This run uses the IHP SG13G2 PDK with a modified .lib file. The gates' delay, capacitance and power values were changed, so the results differ from those of the original IHP SG13G2. The other PDK files (.lef, .gds, wire RC) are unchanged.

[src/rtl/mem_port_arbiter.sv]
// Shares one single-port synchronous memory between the fetch port and the data port.
// Optional fetch anti-starvation guard enabled by defining ARB_STARVE_GUARD_EN.
module mem_port_arbiter #(
  parameter int MEM_LAT    = 1,
  parameter int STARVE_MAX = 3
) (
  input  logic        clk,
  input  logic        rst,
  input  logic        if_req,
  input  logic [31:0] if_addr,
  output logic        if_gnt,
  output logic        if_rvalid,
  output logic [31:0] if_rdata,
  input  logic        d_req,
  input  logic        d_we,
  input  logic [31:0] d_addr,
  input  logic [31:0] d_wdata,
  input  logic [3:0]  d_be,
  output logic        d_gnt,
  output logic        d_rvalid,
  output logic [31:0] d_rdata,
  output logic        mem_en,
  output logic        mem_we,
  output logic [31:0] mem_addr,
  output logic [31:0] mem_wdata,
  output logic [3:0]  mem_be,
  input  logic [31:0] mem_rdata
);

  if (MEM_LAT < 1 || MEM_LAT > 4) begin : g_bad_lat
    $error("mem_port_arbiter: MEM_LAT must be 1..4");
  end
  if (STARVE_MAX < 1 || STARVE_MAX > 15) begin : g_bad_starve
    $error("mem_port_arbiter: STARVE_MAX must be 1..15");
  end

  localparam logic [1:0] LAT_LAST = 2'(MEM_LAT - 1);

  typedef enum logic [1:0] {
    S_IDLE,
    S_ISSUE,
    S_WAIT,
    S_RESP
  } state_e;

  state_e      state_q, state_d;
  logic        owner_q, owner_d;  // 1 = data port owns the transaction
  logic [1:0]  wait_q, wait_d;
  logic [31:0] addr_q, addr_d;
  logic [31:0] wdata_q, wdata_d;
  logic        we_q, we_d;
  logic [3:0]  be_q, be_d;
  logic [31:0] if_rdata_q, if_rdata_d;
  logic [31:0] d_rdata_q, d_rdata_d;
  logic        fetch_win;

`ifdef ARB_STARVE_GUARD_EN
  localparam logic [3:0] STARVE_LIM = 4'(STARVE_MAX);
  logic [3:0]  starve_q, starve_d;
`endif

  always_comb begin
    state_d    = state_q;
    owner_d    = owner_q;
    wait_d     = wait_q;
    addr_d     = addr_q;
    wdata_d    = wdata_q;
    we_d       = we_q;
    be_d       = be_q;
    if_rdata_d = if_rdata_q;
    d_rdata_d  = d_rdata_q;
    if_gnt     = 1'b0;
    d_gnt      = 1'b0;
    fetch_win  = 1'b0;
`ifdef ARB_STARVE_GUARD_EN
    starve_d   = starve_q;
`endif

    case (state_q)
      S_IDLE: begin
`ifdef ARB_STARVE_GUARD_EN
        fetch_win = if_req && (!d_req || (starve_q == STARVE_LIM));
`else
        fetch_win = if_req && !d_req;
`endif
        // No grant while in reset: the accepted request would be lost.
        if (!rst) begin
          if_gnt = fetch_win;
          d_gnt  = d_req && !fetch_win;
        end

        if (if_gnt) begin
          owner_d = 1'b0;
          addr_d  = if_addr;
          we_d    = 1'b0;
          be_d    = 4'h0;
          wdata_d = 32'h0;
          state_d = S_ISSUE;
        end else if (d_gnt) begin
          owner_d = 1'b1;
          addr_d  = d_addr;
          we_d    = d_we;
          be_d    = d_be;
          wdata_d = d_wdata;
          state_d = S_ISSUE;
        end

`ifdef ARB_STARVE_GUARD_EN
        if (!if_req || if_gnt) begin
          starve_d = 4'd0;
        end else if (d_gnt && (starve_q != STARVE_LIM)) begin
          starve_d = starve_q + 4'd1;
        end
`endif
      end

      S_ISSUE: begin
        wait_d  = 2'd0;
        state_d = S_WAIT;
      end

      S_WAIT: begin
        // mem_rdata is valid on the last wait cycle only.
        if (wait_q == LAT_LAST) begin
          state_d = S_RESP;
          if (owner_q) begin
            d_rdata_d = mem_rdata;
          end else begin
            if_rdata_d = mem_rdata;
          end
        end else begin
          wait_d = wait_q + 2'd1;
        end
      end

      S_RESP: begin
        state_d = S_IDLE;
      end

      default: begin
        state_d = S_IDLE;
      end
    endcase
  end

  always_ff @(posedge clk) begin
    if (rst) begin
      state_q    <= S_IDLE;
      owner_q    <= 1'b0;
      wait_q     <= 2'd0;
      addr_q     <= 32'h0;
      wdata_q    <= 32'h0;
      we_q       <= 1'b0;
      be_q       <= 4'h0;
      if_rdata_q <= 32'h0;
      d_rdata_q  <= 32'h0;
`ifdef ARB_STARVE_GUARD_EN
      starve_q   <= 4'd0;
`endif
    end else begin
      state_q    <= state_d;
      owner_q    <= owner_d;
      wait_q     <= wait_d;
      addr_q     <= addr_d;
      wdata_q    <= wdata_d;
      we_q       <= we_d;
      be_q       <= be_d;
      if_rdata_q <= if_rdata_d;
      d_rdata_q  <= d_rdata_d;
`ifdef ARB_STARVE_GUARD_EN
      starve_q   <= starve_d;
`endif
    end
  end

  assign mem_en    = (state_q == S_ISSUE);
  assign mem_we    = mem_en && we_q;
  assign mem_addr  = addr_q;
  assign mem_wdata = wdata_q;
  assign mem_be    = be_q;
  assign if_rvalid = (state_q == S_RESP) && !owner_q;
  assign d_rvalid  = (state_q == S_RESP) && owner_q;
  assign if_rdata  = if_rdata_q;
  assign d_rdata   = d_rdata_q;

endmodule

[config.mk]
export PLATFORM = ihp-sg13g2
export DESIGN_NAME = mem_port_arbiter
export DESIGN_NICKNAME = d
export VERILOG_FILES = /design/src/rtl/mem_port_arbiter.sv
export SDC_FILE = /design/constraint.sdc
export NUM_CORES = 1
export LEC_CHECK = 0
export BUFFER_PORTS_ARGS = -buffer_cell sg13g2_buf_4
export CORE_MARGIN = 22
export CORE_UTILIZATION = 51
export CTS_BUF_LIST = sg13g2_buf_4
export DETAILED_ROUTE_END_ITERATION = 12
export LIB_FILES = /design/modified/sg13g2_stdcell_typ_1p20V_25C.lib
export PLACE_DENSITY = 0.83
export SYNTH_ARGS = -nofsm -noshare
export SYNTH_HDL_FRONTEND = slang
export SYNTH_SLANG_ARGS = --single-unit
[constraint.sdc]
create_clock -name clk -period 2.03 [get_ports clk]
set_clock_uncertainty 0.2 [all_clocks]
set_input_delay 0.203 -clock clk [delete_from_list [all_inputs] [get_ports clk]]
set_output_delay 0.203 -clock clk [all_outputs]
set_load 0.005 [all_outputs]
[ihp-sg13g2_excerpts/config.mk]
# Excerpt of ihp-sg13g2/config.mk
# A value set with ?= is a default, which the design's own settings replace.
export DONT_USE_CELLS += \
sg13g2_lgcp_1 \
sg13g2_sighold \
sg13g2_slgcp_1 \
sg13g2_dfrbp_2
export MIN_ROUTING_LAYER    ?= Metal2
export MAX_ROUTING_LAYER    ?= Metal5
[ihp-sg13g2_excerpts/tech.lef]
# Excerpt of ihp-sg13g2/lef/sg13g2_tech.lef
LAYER Metal2
  TYPE ROUTING ;
  DIRECTION VERTICAL ;
  PITCH 0.48 ;
  WIDTH 0.20 ;
END Metal2
LAYER Metal3
  TYPE ROUTING ;
  DIRECTION HORIZONTAL ;
  PITCH 0.42 ;
  WIDTH 0.20 ;
END Metal3
LAYER Metal4
  TYPE ROUTING ;
  DIRECTION VERTICAL ;
  PITCH 0.48 ;
  WIDTH 0.20 ;
END Metal4
LAYER Metal5
  TYPE ROUTING ;
  DIRECTION HORIZONTAL ;
  PITCH 0.42 ;
  WIDTH 0.20 ;
END Metal5
# Excerpt of ihp-sg13g2/lef/sg13g2_stdcell.lef
SITE CoreSite
  CLASS CORE ;
  SIZE 0.48 BY 3.78 ;
END CoreSite
[ihp-sg13g2_excerpts/setRC.tcl]
# Excerpt of ihp-sg13g2/setRC.tcl
# kohm/um and pF/um, for estimates until the routed wires are extracted.
set_layer_rc -layer Metal2 -resistance 2.53519E-03 -capacitance 1.69121E-04
set_layer_rc -layer Metal3 -resistance 1.54329E-03 -capacitance 1.82832E-04
set_layer_rc -layer Metal4 -resistance 6.31424E-04 -capacitance 1.66454E-04
set_layer_rc -layer Metal5 -resistance 6.84051E-04 -capacitance 8.57431E-05
set_wire_rc -signal -resistance 2.07259E-03 -capacitance 1.73072E-04
set_wire_rc -clock -resistance 2.48603E-03 -capacitance 1.44812E-04
[ihp-sg13g2_excerpts/modified/cells.lib]
/* modified .lib: these are not the original PDK's values */
/* An excerpt, not the whole library; the values are the modified ones that the flow read. Cells:
   for some kinds of gate, the type with the most instances after synthesis (run 1). Some cells of
   the worst setup path after synthesis (run 1) are included. Delay tables are given for some arcs
   of that path, cut to the rows and columns near its slews and loads. Further tables are examples,
   with their first few index points only. Everything else is left out. */
/* /design/modified/sg13g2_stdcell_typ_1p20V_25C.lib (modified) */
library (sg13g2_stdcell_typ_1p20V_25C) {
  delay_model : table_lookup;
  capacitive_load_unit (1,pf);
  leakage_power_unit : "1pW";
  time_unit : "1ns";
  voltage_unit : "1V";
  input_threshold_pct_fall : 50;
  input_threshold_pct_rise : 50;
  nom_voltage : 1.2;
  output_threshold_pct_fall : 50;
  output_threshold_pct_rise : 50;
  slew_lower_threshold_pct_fall : 20;
  slew_lower_threshold_pct_rise : 20;
  slew_upper_threshold_pct_fall : 80;
  slew_upper_threshold_pct_rise : 80;
  power_lut_template (POWER_7x7ds1) {
    variable_1 : input_transition_time;
    variable_2 : total_output_net_capacitance;
  }
  lu_table_template (TIMING_DELAY_7x7ds1) {
    variable_1 : input_net_transition;
    variable_2 : total_output_net_capacitance;
  }
  power_lut_template (passive_POWER_7x1ds1) {
    variable_1 : input_transition_time;
  }
  cell (sg13g2_a21oi_2) {
    area : 14.5152;
    cell_leakage_power : 405.234;
    pin (Y) {
      direction : "output";
      function : "!((A1*A2)+B1)";
      timing () {
        related_pin : "A1";
        timing_sense : negative_unate;
        timing_type : combinational;
        cell_rise (TIMING_DELAY_7x7ds1) {
          index_1 ("0.0186, 0.0966, 0.174");
          index_2 ("0.001, 0.0468");
          values ( \
            "0.0388472, 0.162453", \
            "0.0612411, 0.191913", \
            "0.073018, 0.216599" \
          );
        }
      }
      internal_power () {
        related_pin : "B1";
        rise_power (POWER_7x7ds1) {
          index_1 ("0.0186, 0.0966");
          index_2 ("0.001, 0.0468");
          values ( \
            "0.00345204, 0.0042462", \
            "0.00344137, 0.0039027" \
          );
        }
      }
    }
    pin (A1) {
      direction : "input";
      capacitance : 0.00505734;
    }
    pin (A2) {
      direction : "input";
      capacitance : 0.00528984;
    }
    pin (B1) {
      direction : "input";
      capacitance : 0.0049069;
    }
  }
  cell (sg13g2_and2_1) {
    area : 9.072;
    cell_leakage_power : 191.278;
    pin (X) {
      direction : "output";
      function : "(A*B)";
      timing () {
        related_pin : "A";
        timing_sense : positive_unate;
        timing_type : combinational;
        cell_rise (TIMING_DELAY_7x7ds1) {
          index_1 ("0.0186, 0.0966");
          index_2 ("0.001, 0.0234");
          values ( \
            "0.0583418, 0.118872", \
            "0.0866687, 0.148056" \
          );
        }
      }
    }
    pin (A) {
      direction : "input";
      capacitance : 0.0022883;
    }
    pin (B) {
      direction : "input";
      capacitance : 0.00228251;
    }
  }
  cell (sg13g2_buf_1) {
    area : 7.2576;
    cell_leakage_power : 273.586;
    pin (X) {
      direction : "output";
      function : "A";
    }
    pin (A) {
      direction : "input";
      capacitance : 0.00212759;
    }
  }
  cell (sg13g2_buf_16) {
    area : 45.36;
    pin (X) {
      direction : "output";
      function : "A";
      timing () {
        related_pin : "A";
        timing_sense : positive_unate;
        timing_type : combinational;
        cell_fall (TIMING_DELAY_7x7ds1) {
          index_1 ("0.0186, 0.0966");
          index_2 ("0.001, 0.3744, 0.624");
          values ( \
            "0.0845847, 0.17361, 0.221518", \
            "0.13421, 0.22497, 0.27276" \
          );
        }
      }
    }
    pin (A) {
      direction : "input";
      capacitance : 0.0160269;
    }
  }
  cell (sg13g2_dfrbpq_1) {
    area : 48.9888;
    cell_leakage_power : 684.091;
    pin (Q) {
      direction : "output";
      function : "IQ";
      timing () {
        related_pin : "CLK";
        timing_sense : non_unate;
        timing_type : rising_edge;
        cell_fall (TIMING_DELAY_7x7ds1) {
          index_1 ("0.0186, 0.0966");
          index_2 ("0.001, 0.0234, 0.039");
          values ( \
            "0.195942, 0.26558, 0.309538", \
            "0.243705, 0.313503, 0.357636" \
          );
        }
      }
    }
    pin (CLK) {
      direction : "input";
      capacitance : 0.00224344;
      internal_power () {
        rise_power (passive_POWER_7x1ds1) {
          index_1 ("0.0186, 0.0966");
          values ( \
            "0.00695948, 0.00671611" \
          );
        }
      }
    }
    pin (D) {
      direction : "input";
      capacitance : 0.00114989;
    }
    pin (RESET_B) {
      direction : "input";
      capacitance : 0.00412019;
    }
    ff (IQ,IQN) {
      clear : "RESET_B'";
      clocked_on : "CLK";
      next_state : "D";
    }
  }
  cell (sg13g2_inv_1) {
    area : 5.4432;
    cell_leakage_power : 151.838;
    pin (Y) {
      direction : "output";
      function : "!(A)";
      timing () {
        related_pin : "A";
        timing_sense : negative_unate;
        timing_type : combinational;
        cell_rise (TIMING_DELAY_7x7ds1) {
          index_1 ("0.0186, 0.0966, 0.174");
          index_2 ("0.001, 0.0234, 0.039");
          values ( \
            "0.0318753, 0.13159, 0.198612", \
            "0.0617418, 0.197437, 0.26713", \
            "0.0766619, 0.249597, 0.327417" \
          );
        }
      }
    }
    pin (A) {
      direction : "input";
      capacitance : 0.00232263;
    }
  }
  cell (sg13g2_nand2_1) {
    area : 7.2576;
    cell_leakage_power : 150.304;
    pin (Y) {
      direction : "output";
      function : "!(A*B)";
      internal_power () {
        related_pin : "B";
        rise_power (POWER_7x7ds1) {
          index_1 ("0.0186, 0.0966");
          index_2 ("0.001, 0.0234, 0.039");
          values ( \
            "0.00136189, 0.00146489, 0.00144766", \
            "0.00125538, 0.00136985, 0.00137348" \
          );
        }
      }
    }
    pin (A) {
      direction : "input";
      capacitance : 0.00216445;
    }
    pin (B) {
      direction : "input";
      capacitance : 0.00223359;
    }
  }
  cell (sg13g2_nand2b_1) {
    area : 9.072;
    pin (Y) {
      direction : "output";
      function : "!(!A_N*B)";
      timing () {
        related_pin : "A_N";
        timing_sense : positive_unate;
        timing_type : combinational;
        cell_fall (TIMING_DELAY_7x7ds1) {
          index_1 ("0.0186, 0.0966");
          index_2 ("0.001, 0.0234");
          values ( \
            "0.0808189, 0.204705", \
            "0.122367, 0.247018" \
          );
        }
      }
    }
    pin (A_N) {
      direction : "input";
      capacitance : 0.00168163;
    }
    pin (B) {
      direction : "input";
      capacitance : 0.00226903;
    }
  }
  cell (sg13g2_nor2_1) {
    area : 7.2576;
    cell_leakage_power : 116.922;
    pin (Y) {
      direction : "output";
      function : "!(A+B)";
    }
    pin (A) {
      direction : "input";
      capacitance : 0.00307109;
    }
    pin (B) {
      direction : "input";
      capacitance : 0.00294825;
    }
  }
  cell (sg13g2_nor4_2) {
    area : 21.7728;
    pin (Y) {
      direction : "output";
      function : "!(A+B+C+D)";
      timing () {
        related_pin : "D";
        timing_sense : negative_unate;
        timing_type : combinational;
        cell_rise (TIMING_DELAY_7x7ds1) {
          index_1 ("0.0186, 0.0966");
          index_2 ("0.001, 0.0468, 0.078");
          values ( \
            "0.0933989, 0.509871, 0.786938", \
            "0.129806, 0.548296, 0.826434" \
          );
        }
      }
    }
    pin (A) {
      direction : "input";
      capacitance : 0.00581647;
    }
    pin (B) {
      direction : "input";
      capacitance : 0.00577433;
    }
    pin (C) {
      direction : "input";
      capacitance : 0.00572878;
    }
    pin (D) {
      direction : "input";
      capacitance : 0.00558931;
    }
  }
  cell (sg13g2_o21ai_1) {
    area : 9.072;
    cell_leakage_power : 179.829;
    pin (Y) {
      direction : "output";
      function : "!((A1+A2)*B1)";
      timing () {
        related_pin : "A1";
        timing_sense : negative_unate;
        timing_type : combinational;
        cell_rise (TIMING_DELAY_7x7ds1) {
          index_1 ("0.0186, 0.0966, 0.174");
          index_2 ("0.001, 0.0234, 0.039");
          values ( \
            "0.0641678, 0.214682, 0.317745", \
            "0.0915344, 0.245791, 0.349125", \
            "0.109329, 0.272414, 0.376127" \
          );
        }
      }
    }
    pin (A1) {
      direction : "input";
      capacitance : 0.00249495;
    }
    pin (A2) {
      direction : "input";
      capacitance : 0.00247204;
    }
    pin (B1) {
      direction : "input";
      capacitance : 0.00237513;
    }
  }
  cell (sg13g2_or4_1) {
    area : 14.5152;
    cell_leakage_power : 172.512;
    pin (X) {
      direction : "output";
      function : "(A+B+C+D)";
      timing () {
        related_pin : "A";
        timing_sense : positive_unate;
        timing_type : combinational;
        cell_rise (TIMING_DELAY_7x7ds1) {
          index_1 ("0.0186, 0.0966");
          index_2 ("0.001, 0.0234");
          values ( \
            "0.0655235, 0.133075", \
            "0.107311, 0.174714" \
          );
        }
      }
    }
    pin (A) {
      direction : "input";
      capacitance : 0.00232906;
    }
    pin (B) {
      direction : "input";
      capacitance : 0.00224744;
    }
    pin (C) {
      direction : "input";
      capacitance : 0.00221795;
    }
    pin (D) {
      direction : "input";
      capacitance : 0.00214406;
    }
  }
  cell (sg13g2_tiehi) {
    area : 7.2576;
    cell_leakage_power : 83.6152;
    pin (L_HI) {
      direction : "output";
      function : "1";
    }
  }
}
Results with the modified .lib:
==> Cells and area after synthesis (run 1), for the excerpt's cell types <==
{ "synth_cell_usage": {"columns": ["lib_cell", "count", "total_area_um2"], "rows": [
  ["dfrbpq_1", 138, 6760.5],
  ["nand2_1", 85, 616.9],
  ["o21ai_1", 66, 598.8],
  ["a21oi_2", 60, 870.9],
  ["buf_1", 34, 246.8],
  ["nor2_1", 28, 203.2],
  ["nand2b_1", 6, 54.4],
  ["inv_1", 4, 21.8],
  ["nor4_2", 2, 43.5],
  ["or4_1", 2, 29.0],
  ["and2_1", 2, 18.1],
  ["buf_16", 1, 45.4],
  ["tiehi", 1, 7.3],
  ["types not in the excerpt (14)", 220, 2474.0],
  ["all cells", 649, 11990.5]
]} }

==> Worst setup path after synthesis (run 1), arc by arc <==
No wires, ideal clock.
{ "synth_launch": {"kind": "reg-to-reg", "launch_clk_at_ns": 0.0000} }
{ "synth_arcs": {"columns": ["lib_cell", "arc", "edge_in_out", "in_slew_ns", "load_pF", "cell_delay_ns", "t_out_ns"], "rows": [
  ["dfrbpq_1", "CLK->Q", "rise->fall", 0.0000, 0.0158, 0.2304, 0.2304],
  ["buf_16", "A->X", "fall->fall", 0.0721, 0.0236, 0.1241, 0.3545],
  ["nand2b_1", "A_N->Y", "fall->fall", 0.0298, 0.0033, 0.0997, 0.4542],
  ["buf_4", "A->X", "fall->fall", 0.0488, 0.0175, 0.1185, 0.5728],
  ["nor4_2", "D->Y", "fall->rise", 0.0394, 0.0292, 0.3599, 0.9326],
  ["buf_8", "A->X", "rise->rise", 0.4526, 0.0446, 0.2586, 1.1912],
  ["nand2_2", "B->Y", "rise->fall", 0.0708, 0.0051, 0.0764, 1.2676],
  ["a21oi_2", "A1->Y", "fall->rise", 0.0427, 0.0011, 0.0462, 1.3138]
]} }
{ "synth_capture": {"arrival_time_ns": 1.3138, "t_required_ns": 1.6682, "slack_ns": 0.3544} }

Results with the modified .lib:
==> qor.yml, run 1 <==
status: "finished, violations left"
failed_checks: "fanout limit, setup timing"
reg2regPathDepth: 6
nWellTaps: 0
syn2layout_area_growth_pct: 67.97
clk-insertion-delay-late_ns: 0.53
port_buffers: 274
critical_path_buf_inv_count: 5
crit_required_ns: 2.21
cts_root_buffer: "buf_4"
dieWidth_um: 197.3
clockBufferDepth: 3
syn-cell-area_um2: 11990
min_path_cells: 5
end_kind: "register"
ant_nets: 0
hold_viol: 0
ir_worst_vdd_v: 0.004086
slowest_stage: "dlygate4sd3_1"
drc: 0
gr-usage-all-layers: 0.1393
wl_metal4_mm: 2.567
clkTransAtPathRegs_ns: 0.05
antenna_cells: 0
avgViaCountPerCell: 5.667
dieArea_um2: 38940
slew_headroom: 0.8803
worst-path-max-fanout: 7
synthCells: 649
ios: 275
start_util: 0.5179
maxCapViolCount: 0
setup_violations: 4
drive_gt1_frac: 0.3614
tns_ns: -0.06588
h-tree-depth: 5
grt_pass1_wl_mm: 59.65
reg2reg_to: "d_rdata[1]$_SDFFE_PP0P_"
mostFrequentLayoutCell: "buf_4"
synthDistinctLibCells: 27
layout_common_cells: "326 x buf_4, 145 x dlygate4sd3_1, 138 x dfrbpq_1, 138 x tiehi, 85 x nand2_1"
powerDensity_nw_per_um2: 240.1
drt_iter0_drc: 617
rows: 40
finalNetCount: 1424
fin_crit_ns: 2.059
hp-class: "input port to register"
grt_max_degree: 17
dr.pass1.iters: 5
cp.depth: 8
synth_area_per_cell_um2: 18.48
rsz0062_at_grt: "no"
synth_warnings: 1
design.core.area_um2: 23150
drv_slew: 0
grt_pass1_vias: 7487
postCtsSetupRepairBufs: 0
worstHoldStart: "d_req"
timing.final.crit_share: 1.014
top_layer_used: "Metal5"
fin_hold_ws_ns: 0.09270
hpwl_mm: 25.12
routabilityCongestion: 0.6301
n_fill_cell: 740
tightest_slew_ns: 0.3000
post_drt_wl_per_cell_um: 31.42
crit_path_start_kind: "input port"
fanout_violations: 1
antenna_found_initial: 0
synth-seq-cells: 138
crit-reg2reg-launch: "owner_q$_SDFFE_PP0P_"
path_cells: "dlygate4sd3_1 > buf_4 > nand2_1 > buf_4 > buf_1 > o21ai_1 > dlygate4sd3_1 > a21oi_1"
metal3WireLength_mm: 16.02
routed_wl_mm: 40.69
hold_end: "owner_q$_SDFFE_PP0P_"
crit_type: "input port to register"
slowest_delay_ns: 0.58
chipHeight_um: 197.3
design_area_um2: 20140
p_leak_nw: 784.3
tritoncts: "built"
num_vias: 7339
cp.arrival_ns: 2.24
setup_slack_ns: -0.02865
critPathTopFamily: "buffers and inverters"
cts_buffers: 49
wl_metal2_mm: 22.06
place_area_um2: 16980
overflow: 0
fmax_mhz: 485.8
yosysSeqAreaShare: 0.5638
cts.sinks: 138
r2r_slack_ns: 0.12
==> power breakdown <==
| part | total, W | switching (W) | internal [W] |
|---|---|---|---|
| combinational | 0.000863 | 0.000386 | 0.000476 |
| clock | 0.00149 | 0.000693 | 0.000801 |
| sequential | 0.00248 | 0.0000590 | 0.00242 |
| total | 0.00484 | 0.00114 | 0.00370 |
==> cell type report <==
type | count | area (um2) | share of cell area
Tie cell | 138 | 1002 | 0.04973
Timing Repair Buffer | 512 | 7112 | 0.3531
Inverter | 4 | 23.59 | 0.001171
Clock inverter | 10 | 54.43 | 0.002702
Clock buffer | 49 | 711.2 | 0.03531
Multi-Input combinational cell | 444 | 4478 | 0.2223
Sequential cell | 138 | 6760 | 0.3356
==> per-layer routing <==
metal	vias up	GRT usage
Metal1	3477	-
Metal5	-	0
Metal3	362	0.1930
Metal2	3495	0.3718
Metal4	5	0.01471
==> worst register-to-register path, delay by kind of cell (launching register included) <==
kind	cells	stage delay [ns]
DFF	1	0.30
buffers and inverters	3	0.82
and+or+nand+nor	2	0.39
AOI/OAI and AO/OA	1	0.06
==> flip-flops by register name, indices dropped and copies added, names as in the netlist <==
name	count
d_rdata	32
mem_be	4
wait_q	2
mem_addr	32
owner_q	1
if_rdata	32
state_q	2
we_q	1
mem_wdata	32
==> kinds of logic after synthesis <==
family	Yosys count	share of synthesized area
flops	138	0.5638
simple gates	209	0.1537
other cells	1	0.0006053
buf+inv	66	0.06340
compound gates	235	0.2184
==> worst max path at each step <==
| stage | to | from |
|---|---|---|
| 4_1_cts | d_rdata[1]$_SDFFE_PP0P_ | state_q[1]$_SDFFE_PP0P_ |
| 2_1_floorplan | d_rdata[12]$_SDFFE_PP0P_ | state_q[0]$_SDFFE_PP0P_ |
| 6_report | mem_addr[11]$_SDFFE_PP0P_ | if_req |
| 3_5_place_dp | if_rdata[8]$_SDFFE_PP0P_ | state_q[1]$_SDFFE_PP0P_ |
| 5_1_grt | mem_addr[11]$_SDFFE_PP0P_ | if_req |
| 3_3_place_gp | if_rdata[2]$_SDFFE_PP0P_ | state_q[1]$_SDFFE_PP0P_ |
==> synthesized netlist by cell type (all sizes together) <==
cell	count	area [um2]
nand2b	6	54.43
nor2	29	214.1
nand3b	1	12.70
nor3	4	36.29
nor4	3	54.43
nand2	145	1270
nand3	15	136.1
a21o	33	419.1
and2	2	18.14
a22oi	23	249.5
inv	4	21.77
buf	62	738.5
dfrbpq	138	6760
or2	1	9.072
nor2b	1	9.072
a21oi	113	1352
o21ai	66	598.8
tiehi	1	7.258
or4	2	29.03
==> timing repair <==
| action | in CTS | in global routing |
|---|---|---|
| hold buffers | 145 | 0 |
| hold endpoints to repair | 138 | 0 |
| setup endpoints to repair | 0 | 24 |
| resized for setup | 0 | 11 |
==> per-stage QoR <==
step,power [W],setup WS [ns],utilization,cells
after floorplan,0.002755,0.3544,-,786
after global placement,0.003112,0.2187,0.7332,1091
after detailed placement,0.003125,0.1761,0.7332,1091
after CTS,0.004734,0.04163,0.8686,1295
after global routing,0.005034,0.005729,0.8700,1295
final,0.004835,-0.02865,0.8700,1295
Note: power is estimated with default switching activity, not from simulation.
==> run 2, diff against run 1 <==
--- a/config.mk
+++ b/config.mk
@@ -7,11 +7,11 @@
 export LEC_CHECK = 0
 export BUFFER_PORTS_ARGS = -buffer_cell sg13g2_buf_4
 export CORE_MARGIN = 22
-export CORE_UTILIZATION = 51
+export CORE_UTILIZATION = 50
 export CTS_BUF_LIST = sg13g2_buf_4
 export DETAILED_ROUTE_END_ITERATION = 12
 export LIB_FILES = /design/modified/sg13g2_stdcell_typ_1p20V_25C.lib
-export PLACE_DENSITY = 0.83
+export PLACE_DENSITY = 0.81
 export SYNTH_ARGS = -nofsm -noshare
 export SYNTH_HDL_FRONTEND = slang
 export SYNTH_SLANG_ARGS = --single-unit
Results with the modified .lib:
==> run 2 against run 1 <==
Effect of this change:
- the flow finishes with violations (fanout limit)
- first-iteration DRC count shrank 8.9%
- core utilization shrank 1.4 points
- setup slack gained 0.030 ns
- sequential power is essentially flat
- via count shrank 4.9%
- sequential share of layout area grew 0.25 points
- final cell count shrank 0.69%
==> qor.yml, run 2 (synthesis gave the netlist of run 1 again) <==
cts_buffers: 49  # unchanged
clkTransAtPathRegs_ns: 0.05  # about the same
ir_worst_vdd_v: 0.003049  # was 0.004086 V
slew_headroom: 0.8729  # was 0.8803
hold_viol: 0  # unchanged
final-seq-area_um2: 6760  # unchanged
drt_iter0_drc: 562  # was 617
fin_crit_ns: 2.029  # was 2.059 ns
rsz0062_at_grt: "yes"  # was no
routabilityCongestion: 0.6160  # was 0.6301
dieWidth_um: 198.9  # was 197.3 um
dr.pass1.iters: 4  # was 5
antenna_found_initial: 0  # unchanged
crit_path_start_kind: "input port"  # unchanged
fmax_mhz: 492.9  # was 485.8 MHz
design_area_um2: 19990  # was 20,140 um2
hpwl_mm: 25.43  # was 25.12 mm
cts_root_buffer: "buf_4"  # unchanged
layout_common_cells: "323 x buf_4, 138 x dfrbpq_1, 138 x tiehi"  # was 326 x buf_4, 145 x dlygate4sd3_1, 138 x dfrbpq_1, 138 x tiehi, 85 x nand2_1
grt_pass1_wl_mm: 55.78  # was 59.65 mm
tightest_slew_ns: 0.3186  # was 0.3000 ns
clockBufferDepth: 3  # unchanged
post_drt_wl_per_cell_um: 29.56  # was 31.42 um
tritoncts: "built"  # unchanged
gr-usage-all-layers: 0.1269  # was 0.1393
dieArea_um2: 39550  # was 38,940 um2
powerDensity_nw_per_um2: 240.5  # was 240.1 nW/um2
power.total_w: 0.004807  # was 0.004835 W
num_vias: 6979  # was 7,339
chipHeight_um: 198.9  # was 197.3 um
timing.final.crit_share: 0.9994  # was 1.014
hp-class: "register to register"  # was input port to register
maxCapViolCount: 0  # unchanged
grt_max_degree: 17  # unchanged
mostFrequentLayoutCell: "buf_4"  # unchanged
grt_pass1_vias: 7266  # was 7,487
place_area_um2: 16950  # was 16,980 um2
nWellTaps: 0  # unchanged
failed_checks: "fanout limit"  # was fanout limit, setup timing
drv_slew: 0  # unchanged
status: "finished, violations left"  # unchanged
syn2layout_area_growth_pct: 66.73  # was 67.97%
fin_hold_ws_ns: 0.1654  # was 0.09270 ns
h-tree-depth: 5  # unchanged
ant_nets: 0  # unchanged
min_path_cells: 2  # was 5
ios: 275  # unchanged
drc: 0  # unchanged
reg2regPathDepth: 6  # unchanged
finalNetCount: 1415  # was 1,424
p_leak_nw: 819.3  # was 784.3 nW
cp.arrival_ns: 2.21  # was 2.24 ns
multi_input_area_um2: 4472  # was 4478 um2
fanout_violations: 1  # unchanged
avgViaCountPerCell: 5.427  # was 5.667
end_kind: "register"  # unchanged
crit_type: "input port to register"  # unchanged
cts.sinks: 138  # unchanged
n_fill_cell: 729  # was 740
rows: 40  # unchanged
antenna_cells: 0  # unchanged
worst-path-max-fanout: 7  # unchanged
start_util: 0.5131  # was 0.5179
clk-insertion-delay-late_ns: 0.53  # about the same
design.core.area_um2: 23370  # was 23,150 um2
drive_gt1_frac: 0.3678  # was 0.3614
overflow: 0  # unchanged
utilization: 0.8555  # was 0.8700
routed_wl_mm: 38.01  # was 40.69 mm
port_buffers: 274  # unchanged
setup_violations: 0  # was 4
crit_required_ns: 2.21  # about the same
run 2: area by class of cell:
| type | count | share of cell area |
|---|---|---|
| flip-flops and latches | 138 | 0.3381 |
| multi-input cells | 444 | 0.2237 |
| clock inverters | 10 | 0.002723 |
| repair buffers | 503 | 0.3487 |
| inverters | 4 | 0.001089 |
| tie cells | 138 | 0.05010 |
| clock buffers | 49 | 0.03557 |
run 2: what timing repair did:
| item | CTS | global route |
|---|---|---|
| gates resized for setup | 2 | 15 |
| endpoints found under the hold margin | 137 | 0 |
| setup buffers | 0 | 1 |
| hold buffers | 137 | 0 |
| endpoints found under the setup margin | 1 | 49 |
| pin swaps | 0 | 1 |
| cloned | 0 | 0 |
run 2: report_power, final:
group	switching (W)	internal (W)
clock	0.000701	0.000801
combinational	0.000370	0.000462
sequential	0.0000545	0.00242
total	0.00112	0.00368
run 2: worst paths after layout:
path	start	to	slack (ns)
max	d_req	mem_addr[23]$_SDFFE_PP0P_	0.001
min	we_q$_SDFFE_PP0P_	we_q$_SDFFE_PP0P_	0.17
max reg2reg	state_q[1]$_SDFFE_PP0P_	if_rdata[2]$_SDFFE_PP0P_	0.12
min reg2reg	we_q$_SDFFE_PP0P_	we_q$_SDFFE_PP0P_	0.17
run 2: per-layer routing:
layer,wire length [um],up-vias,global-route usage
Metal1,-,3448,-
Metal2,21000,3276,0.3417
Metal3,15400,248,0.1811
Metal4,1559,7,0.004070
Metal5,48,-,0
run 2: worst max-delay path, cell delays in order:
cell	delay [ns]
dlygate4sd3_1	0.51
buf_4	0.14
nor2_2	0.10
nand2_1	0.14
buf_2	0.20
buf_1	0.19
o21ai_1	0.10
dlygate4sd3_1	0.54
a21oi_1	0.09
run 2: metrics by stage:
stage                     TNS (ns)  setup WS, ns  cells
after floorplan                  0        0.3544    786
after detailed placement         0        0.1175   1089
after global placement           0        0.2063   1089
after global routing       -0.1370      -0.02392   1286
final                            0      0.001122   1286
after CTS                        0      0.002444   1285
==> run 3, diff against run 2 <==
--- a/config.mk
+++ b/config.mk
@@ -5,13 +5,13 @@
 export SDC_FILE = /design/constraint.sdc
 export NUM_CORES = 1
 export LEC_CHECK = 0
-export BUFFER_PORTS_ARGS = -buffer_cell sg13g2_buf_4
 export CORE_MARGIN = 22
 export CORE_UTILIZATION = 50
 export CTS_BUF_LIST = sg13g2_buf_4
 export DETAILED_ROUTE_END_ITERATION = 12
+export DONT_BUFFER_PORTS = 1
 export LIB_FILES = /design/modified/sg13g2_stdcell_typ_1p20V_25C.lib
-export PLACE_DENSITY = 0.81
+export PLACE_DENSITY = 0.68
 export SYNTH_ARGS = -nofsm -noshare
 export SYNTH_HDL_FRONTEND = slang
 export SYNTH_SLANG_ARGS = --single-unit
Results with the modified .lib:
==> run 3 against run 2 <==
Effect of this change:
- flip-flop and latch count unchanged
- sequential power about the same
- routed wire length decreased by 13%
- clock power decreased by 4%
- the flow finishes with violations (hold timing, fanout limit, setup timing)
- first-iteration DRC count decreased by 10%
- highest routed layer unchanged
==> qor.yml, run 3 (synthesis gave the netlist of run 1 again) <==
clockBufferDepth: 3  # unchanged
mostFrequentLayoutCell: "dlygate4sd3_1"  # was buf_4
ios: 275  # unchanged
crit_path_start_kind: "register"  # was input port
start_util: 0.5131  # unchanged
slew_headroom: 0.8714  # was 0.8729
num_vias: 5991  # was 6,979
overflow: 0  # unchanged
crit_required_ns: 1.63  # was 2.21 ns
cts_buffers: 49  # unchanged
cts_root_buffer: "buf_4"  # unchanged
avgViaCountPerCell: 6.003  # was 5.427
grt_pass1_wl_mm: 45.60  # was 55.78 mm
fmax_mhz: 491.7  # was 492.9 MHz
antenna_found_initial: 0  # unchanged
ant_nets: 0  # unchanged
grt_max_degree: 110  # was 17
internal-power_w: 0.003474  # was 0.003682 W
combinationalPowerShare: 0.116  # was 0.173
cp.arrival_ns: 1.63  # was 2.21 ns
gr-usage-all-layers: 0.1042  # was 0.1269
end_kind: "output pin"  # was register
tns_ns: -0.003717  # was 0 ns
rows: 40  # unchanged
layout_common_cells: "148 x dlygate4sd3_1, 138 x dfrbpq_1, 138 x tiehi"  # was 323 x buf_4, 138 x dfrbpq_1, 138 x tiehi
power.share.clock: 0.323  # was 0.312
p_sw_frac: 0.2218  # was 0.2340
p_switching_w: 0.0009902  # was 0.001125 W
powerDensity_nw_per_um2: 278.6  # was 240.5 nW/um2
dieWidth_um: 198.9  # unchanged
clkTransAtPathRegs_ns: 0.05  # about the same
design.core.area_um2: 23370  # unchanged
maxCapViolCount: 0  # unchanged
clk-insertion-delay-late_ns: 0.55  # was 0.53 ns
dr.pass1.iters: 5  # was 4
path_cells: "nor3_1 > and2_2 > buf_1"  # was dlygate4sd3_1 > buf_4 > nor2_2 > nand2_1 > buf_2 > buf_1 > o21ai_1 > dlygate4sd3_1 > a21oi_1
cts.sinks: 138  # unchanged
power.total_w: 0.004465  # was 0.004807 W
multi_input_area_um2: 4474  # was 4472 um2
antenna_cells: 0  # unchanged
crit_type: "register to output pin"  # was input port to register
hpwl_mm: 22.31  # was 25.43 mm
drc: 0  # unchanged
post_drt_wl_per_cell_um: 33.25  # was 29.56 um
finalNetCount: 1127  # was 1,415
fin_crit_ns: 2.034  # was 2.029 ns
drt_iter0_drc: 503  # was 562
chipHeight_um: 198.9  # unchanged
failed_checks: "hold timing, fanout limit, setup timing"  # was fanout limit
n_fill_cell: 1037  # was 729
p_leak_nw: 938.2  # was 819.3 nW
final-seq-area_um2: 6760  # unchanged
ir_worst_vdd_v: 0.003459  # was 0.003049 V
seqPwrFrac: 0.561  # was 0.515
worst-path-max-fanout: 7  # unchanged
setup_slack_ns: -0.003717  # was 0.001122 ns
routabilityCongestion: 0.6363  # was 0.6160
timing.final.crit_share: 1.002  # was 0.9994
tritoncts: "built"  # unchanged
h-tree-depth: 5  # unchanged
fanout_violations: 2  # was 1
status: "finished, violations left"  # unchanged
grt_pass1_vias: 5890  # was 7,266
hold_viol: 97  # was 0
routed_wl_mm: 33.19  # was 38.01 mm
port_buffers: 0  # was 274
rsz0062_at_grt: "yes"  # unchanged
dieArea_um2: 39550  # unchanged
hp-class: "input port to register"  # was register to register
fin_hold_ws_ns: -0.2390  # was 0.1654 ns
slowest_stage: "nor3_1"  # was dlygate4sd3_1
tightest_slew_ns: 0.3225  # was 0.3186 ns
setup_violations: 1  # was 0
slowest_delay_ns: 0.32  # was 0.54 ns
drive_gt1_frac: 0.1884  # was 0.3678
syn2layout_area_growth_pct: 33.65  # was 66.73%
drv_slew: 0  # unchanged
nWellTaps: 0  # unchanged
run 3: layout make-up:
| cell class | instances | area share |
|---|---|---|
| Tie cell | 138 | 0.06249 |
| Timing Repair Buffer | 215 | 0.1873 |
| Multi-Input combinational cell | 444 | 0.2792 |
| Inverter | 4 | 0.001472 |
| Clock buffer | 49 | 0.04438 |
| Sequential cell | 138 | 0.4218 |
| Clock inverter | 10 | 0.003396 |
run 3: metal layers:
layer	GRT usage	vias up	wire length, um
Metal5	0	-	3
Metal4	0.006557	3	2027
Metal3	0.1575	270	13690
Metal2	0.2657	2826	17460
Metal1	-	2892	-
run 3: metrics by stage:
stage                       util  cell area, um2  hold slack (ns)  setup slack [ns]  std cells
after floorplan                -           12990           0.1144            0.3544        786
after global placement    0.5462           12760           0.1166            0.2270        789
after detailed placement  0.5462           12760           0.1187            0.1196        789
after CTS                 0.6684           15620          -0.4612           0.05477        976
after global routing      0.6858           16030          -0.3354           -0.1396        998
final                     0.6858           16030          -0.2390         -0.003717        998
run 3: critical path: cells and delay by family, from the launching register on:
| family | cells | cell delay (ns) |
|---|---|---|
| and+or+nand+nor | 2 | 0.55 |
| buffers and inverters | 1 | 0.24 |
| DFF | 1 | 0.29 |
run 3: path summary, 6_finish.rpt:
path / endpoint / start / slack (ns) / depth (start not counted)
max reg2reg: mem_wdata[9]$_SDFFE_PP0P_ / state_q[1]$_SDFFE_PP0P_ / 0.04 / 7
min reg2reg: we_q$_SDFFE_PP0P_ / we_q$_SDFFE_PP0P_ / 0.16 / 2
max: d_gnt / state_q[1]$_SDFFE_PP0P_ / -0.004 / 3
min: mem_wdata[21]$_SDFFE_PP0P_ / rst / -0.24 / 2
run 3: what timing repair did:
item	CTS	global route
endpoints found under the hold margin	138	98
hold buffers	128	21
setup buffers	0	1
setup endpoints to repair	0	41
gates resized for setup	0	8
run 3: power groups by stage:
stage | logic (W) | clock network [W] | registers [W]
final | 0.000520 | 0.00144 | 0.00250
after global routing | 0.000565 | 0.00159 | 0.00251
after CTS | 0.000432 | 0.00146 | 0.00251
after detailed placement | 0.000273 | 0 | 0.00254
after global placement | 0.000259 | 0 | 0.00254
after floorplan | 0.000264 | 0 | 0.00249
